**config.mk**
```make
export PLATFORM = asap7
export DESIGN_NAME = rob_commit
export DESIGN_NICKNAME = d
export VERILOG_FILES = /design/src/rtl/rob_commit.sv
export SDC_FILE = /design/constraint.sdc
export NUM_CORES = 1
export LEC_CHECK = 0
export ABC_AREA = 1
export BUFFER_PORTS_ARGS = -buffer_cell BUFx2_ASAP7_75t_R
export CAP_MARGIN = 5
export CORE_ASPECT_RATIO = 0.5
export CORE_MARGIN = 1.5
export CORE_UTILIZATION = 55
export CORNER = BC
export CTS_CLUSTER_DIAMETER = 8
export DETAILED_ROUTE_END_ITERATION = 10
export PLACE_DENSITY = 0.81
export SLEW_MARGIN = 20
export SYNTH_ARGS = -nofsm -noshare
export SYNTH_HDL_FRONTEND = slang
export SYNTH_SLANG_ARGS = --single-unit
```
**constraint.sdc**
```tcl
# times in ps, capacitances in fF
create_clock -name clk -period 420 [get_ports clk]
set_clock_uncertainty 5 [all_clocks]
set_input_delay 84 -clock clk [delete_from_list [all_inputs] [get_ports clk]]
set_output_delay 84 -clock clk [all_outputs]
set_load 2 [all_outputs]
```
**src/rtl/rob_commit.sv**
```systemverilog
// In-order retirement engine at the ROB head: commits one done entry every two cycles,
// counts retirements and raises a sticky deadlock flag if the head waits too long.
package rob_pkg;
    typedef enum logic [1:0] {
        ROB_EMPTY = 2'd0,
        ROB_WAIT  = 2'd1,
        ROB_DONE  = 2'd2
    } rob_status_t;
endpackage

module rob_commit
    import rob_pkg::*;
#(
    parameter int ROB_IDX_W       = 5,
    parameter int DATA_W          = 32,
    parameter int WATCHDOG_CYCLES = 1024
) (
    input  logic                 clk,
    input  logic                 rst,
    input  logic                 head_valid_i,
    input  rob_status_t          head_status_i,
    input  logic [4:0]           head_rd_addr_i,
    input  logic [ROB_IDX_W-1:0] head_rob_idx_i,
    input  logic [DATA_W-1:0]    head_rd_data_i,
    input  logic                 flush_i,
    input  logic                 commit_en_i,
    output logic                 dequeue_o,
    output logic                 regf_we_o,
    output logic [4:0]           regf_rd_addr_o,
    output logic [DATA_W-1:0]    regf_rd_data_o,
    output logic                 rat_clr_o,
    output logic [4:0]           rat_clr_addr_o,
    output logic [ROB_IDX_W-1:0] rat_clr_tag_o,
    output logic [63:0]          retire_cnt_o,
    output logic                 deadlock_o
);

    typedef enum logic {
        IDLE   = 1'b0,
        RETIRE = 1'b1
    } state_t;

    localparam int WD_W = $clog2(WATCHDOG_CYCLES) + 1;
    localparam logic [WD_W-1:0] WD_LAST = WD_W'(WATCHDOG_CYCLES - 1);

    state_t                state, next_state;
    logic                  start;
    logic                  wd_count;
    logic                  wd_clear;
    logic                  retiring;
    logic [WD_W-1:0]       wd_cnt;
    logic                  we_q;
    logic [4:0]            addr_q;
    logic [DATA_W-1:0]     data_q;
    logic [ROB_IDX_W-1:0]  tag_q;
    logic [63:0]           cnt_q;
    logic                  deadlock_q;

    always_ff @(posedge clk) begin
        if (rst) begin
            state <= IDLE;
        end else begin
            state <= next_state;
        end
    end

    // Head inputs are only looked at in IDLE; in RETIRE they are stale.
    always_comb begin
        next_state = state;
        start      = 1'b0;
        wd_count   = 1'b0;
        wd_clear   = 1'b0;
        case (state)
            IDLE: begin
                if (flush_i || !head_valid_i) begin
                    wd_clear = 1'b1;
                end else if (head_status_i == ROB_DONE) begin
                    if (commit_en_i) begin
                        start      = 1'b1;
                        next_state = RETIRE;
                        wd_clear   = 1'b1;
                    end
                end else if (commit_en_i) begin
                    wd_count = 1'b1;
                end
            end
            RETIRE: begin
                next_state = IDLE;
                wd_clear   = 1'b1;
            end
            default: next_state = IDLE;
        endcase
    end

    // A flush landing in the retire cycle cancels the pulses in that same cycle.
    assign retiring = (state == RETIRE) && !flush_i;

    always_ff @(posedge clk) begin
        if (rst) begin
            we_q       <= 1'b0;
            addr_q     <= '0;
            data_q     <= '0;
            tag_q      <= '0;
            cnt_q      <= '0;
            wd_cnt     <= '0;
            deadlock_q <= 1'b0;
        end else begin
            if (start) begin
                we_q   <= (head_rd_addr_i != 5'd0);
                addr_q <= head_rd_addr_i;
                data_q <= head_rd_data_i;
                tag_q  <= head_rob_idx_i;
            end
            if (retiring) begin
                cnt_q <= cnt_q + 64'd1;
            end
            if (wd_clear) begin
                wd_cnt <= '0;
            end else if (wd_count) begin
                if (wd_cnt == WD_LAST) begin
                    deadlock_q <= 1'b1;
                end else begin
                    wd_cnt <= wd_cnt + 1'b1;
                end
            end
        end
    end

    assign dequeue_o      = retiring;
    assign rat_clr_o      = retiring;
    assign regf_we_o      = retiring && we_q;
    assign regf_rd_addr_o = addr_q;
    assign regf_rd_data_o = data_q;
    assign rat_clr_addr_o = addr_q;
    assign rat_clr_tag_o  = tag_q;
    assign retire_cnt_o   = cnt_q;
    assign deadlock_o     = deadlock_q;

endmodule

```
**Word-level counts from Yosys, hierarchy flattened**

Cells that the tools add are included.

- Eq/ne operators: 2
- Reduce and logical (&&, ||, !) cells: 9
- Muxes and demuxes: 10
- Bitwise logic cells: 3
- $add $sub $neg: 2

Operators by type and width:

| cell | count |
|---|---|
| $add 64x1->64 const B | 1 |
| $add 11x1->11 const B | 1 |
| $eq 11x10->1 const B | 1 |
| $mux 1 | 8 |
| $reduce_bool 5->1 | 1 |
| $pmux 1 s2 | 2 |
| $not 1->1 | 3 |
| $reduce_and 3->1 | 1 |
| $eq 2x2->1 const B | 1 |
| $logic_and 1x1->1 | 2 |
| $logic_not 1->1 | 2 |
| $reduce_and 2->1 | 1 |
| $reduce_or 2->1 | 1 |
| $logic_or 1x1->1 | 1 |

- Output and inout port bits: 115
- Bits of input ports: 49
- Register bits after elaboration: 120

**Longest topological paths before layout**

- Word-level depth: 6
- Depth in mapped cells: 10

**Worst setup path before layout**

OpenSTA, ideal clock, no wires.

- Kind: input to output
- Start: input flush_i
- End: output regf_we_o
- Slack: 191.9 ps
- Required time: 331.0 ps
- Cell stages on the path: 4
- Data arrival time: 139.1 ps
- Path through: NOR2x2 > BUFx6f > INVx1 > NOR2x1

- Cells in the longest elaborated chain, start to end: 3

Ends and longest elaborated chain:

| element | line | text |
|---|---|---|
| from (decl) | 25 | `input logic flush_i,` |
| $logic_not 1->1 | 96 | `assign retiring = (state == RETIRE) && !flush_i;` |
| $logic_and 1x1->1 | 96 |  |
| via dequeue_o | 27 | `output logic dequeue_o,` |
| $logic_and 1x1->1 | 131 | `assign regf_we_o = retiring && we_q;` |
| to (decl) | 28 | `output logic regf_we_o,` |

The timed path passes the listed nets, and every way through them passes these cells.

**Worst setup path after layout**

- Start: register state
- End: output regf_we_o

- Cells in the longest elaborated chain, start to end: 2

Ends and longest elaborated chain:

| element | line | text |
|---|---|---|
| from (decl) | 46 | `state_t state, next_state;` |
| from (signal assigned) | 63 | `state <= next_state;` |
| $logic_and 1x1->1 | 96 |  |
| $logic_and 1x1->1 | 131 |  |

No other way between the ends.

==> results.toml <==
[clock_network]
cts_hold_buffers = 0
ctsHtreeMaxLevel = 4
insertion_delay_ps = 62
cts_tree = "done"
root_buffer = "BUFx4"
postCtsResizedCells = 0
path_clk_slew_ps = 12
cts_inserted_buffers = 17
cts_setup_buffers = 0
cts_sinks = 120
max-clock-path-buffers = 2

[timing]
post-route-min-period_ps = 280
maxSlewViolCount = 0
worst_slew_margin_rel_pct = 66.6
setup_viol = 0
worstMarginPinSlew_ps = 107
max_freq_ghz = 3.57
finalSetupTns_ps = 0
setup_slack_ps = 140
period_share_pct = 66.8
hold_slack_ps = 31.5
hold_viol_final = 0
rsz0062_at_grt = "no"

[synth]
yosysSeqAreaShare_pct = 35.2
synthTopCellsByArea = "DFFHQNx1 (35%), NOR2x1 (13%), OA21x2 (10%), NAND2x1 (9.7%), INVx1 (6.4%)"
synth_area_um2 = 99.3
ys_seq_elements = 120
synth_ff_type = "DFFHQNx1"
synth_nets = 893
async_flop_share_pct = 0
syn_avg_cell_area_um2 = 0.118
synth_warnings = 1
synth_top_area_cell = "DFFHQNx1"
netlist_instances = 844
ys_types = 32
synth_most_common_cell = "INVx1"
synth_commonest_cells = "INVx1 (146), NOR2x1 (142), DFFHQNx1 (120), NAND2x1 (110), OA21x2 (97)"
synth_top_cell_area_share_pct = 35.2

[grt]
gr-usage-m4_pct = 5.54
grt_use_m2_pct = 20.2
grt_max_degree = 45
m3_usage_pct = 19.4
track_usage_pct = 9.82
grt_pass1_vias = 7088
grt_pass1_wl_um = 3440
overflow = 0
grt-busiest-layer = "M2"

[place]
globalplace.congestion = 0.602
place_hpwl_um = 1720
port_buffers = 163
dpl-instance-area_um2 = 111
dp_slack_ps = 122
dp_cells = 1049

[power_and_ir_drop]
powerDensity_nw_per_um2 = 9550
leakagePower_nw = 74.3
vdd_drop_max_uv = 3070

[job]
cap_violations = 0

[detailed_routing]
ant_nets = 0
drt-initial-drc-count = 124
vias = 7304
drc = 0
avgViaCountPerCell = 6.76
drt-pass1-iter-count = 4
wl_um = 2200
post_drt_wl_per_cell_um = 2.03

[critical_path]
worstSetupEndpointType = "output pin"
cp_max_fo = 13
critical_path_arrival_ps = 191
required_ps = 331
worstSetupStartpointType = "flop"
path_class = "flop to output pin"

[floorplan]
num_rows = 34
die_area_um2 = 275
core_um2 = 174
initial_core_util_pct = 57.1
fp.dieH_um = 12.5
die_w_um = 22
io_pins = 164

[outcome]
status = "complete, no violations"

[layout]
drive_gt1_share_pct = 36.3
stdcell_area_um2 = 118
diodes = 0
finalNonFillerCells = 1081
fin_nets = 1049
areaGrowthSynthToFinish_pct = 18.6

[hold_path]
hp-class = "primary input to flop"
critical path, cell delays in order, from the launching register on:
cell	delay, ps
DFFHQNx1	44
NOR2x2	29
INVx1	26
NOR2x1	10
BUFx2	17
logic make-up (layout without fill, tap and decap cells):
logic type	Yosys count	after routing	synth area share, %
and+or+nand+nor	358	358	35.1
AOI/OAI and AO/OA	180	180	19.5
buffers and inverters	180	349	9.24
DFF	120	120	35.2
xor gates and xnor gates	6	6	0.969
registers in the layout, summed over array words and instances (netlist names):
register	flops
deadlock_o	1
we_q	1
retire_cnt_o	64
rat_clr_tag_o	5
wd_cnt	11
regf_rd_data_o	32
rat_clr_addr_o	5
state	1
power breakdown:
part	switching [W]	internal, W
clock network	0.000208	0.000429
logic	0.0000260	0.0000230
registers	0.00000114	0.000437
final cells by class:
cell class,count,area (µm²)
well taps,68,1.98
multi-input cells,544,55.1
clock inverters,7,0.685
repair buffers,167,12.2
fillers,998,56.2
inverters,150,6.65
clock buffers,25,6.09
flip-flops and latches,120,35.0
layer usage:
metal  routed length [µm]  vias up
M7                      0        -
M6                      0        0
M5                     96        0
M4                    292      115
M3                   1010      478
M2                    798     3788
M1                      -     2923
cell usage in the layout (no fill, tap or decap), types with 19 or more instances in the layout:
cell type / instances
AND2x2: 22
DFFHQNx1: 120
INVx1: 145
BUFx2: 164
OAI21x1: 28
AO21x1: 19
NOR2x1: 142
AOI21x1: 27
NAND2x1: 110
OA21x2: 97
AND3x1: 27
path summary, 6_finish.rpt:
path                           from          endpoint  slack, ps  cells after the start
setup / recovery              state         regf_we_o        140                      4
hold / removal    head_rob_idx_i[0]  rat_clr_tag_o[0]         32                      2
setup reg to reg              state  retire_cnt_o[56]        189                      8
hold reg to reg    retire_cnt_o[34]  retire_cnt_o[34]         35                      1
metrics by stage:
step | power, W | util [%]
after floorplan | 0.000485 | -
after global placement | 0.000500 | 63.8
after detailed placement | 0.000500 | 63.8
after CTS | 0.00113 | 67.7
after global routing | 0.00114 | 67.7
final | 0.00112 | 67.7
Note: power is estimated with default switching activity, not from simulation.
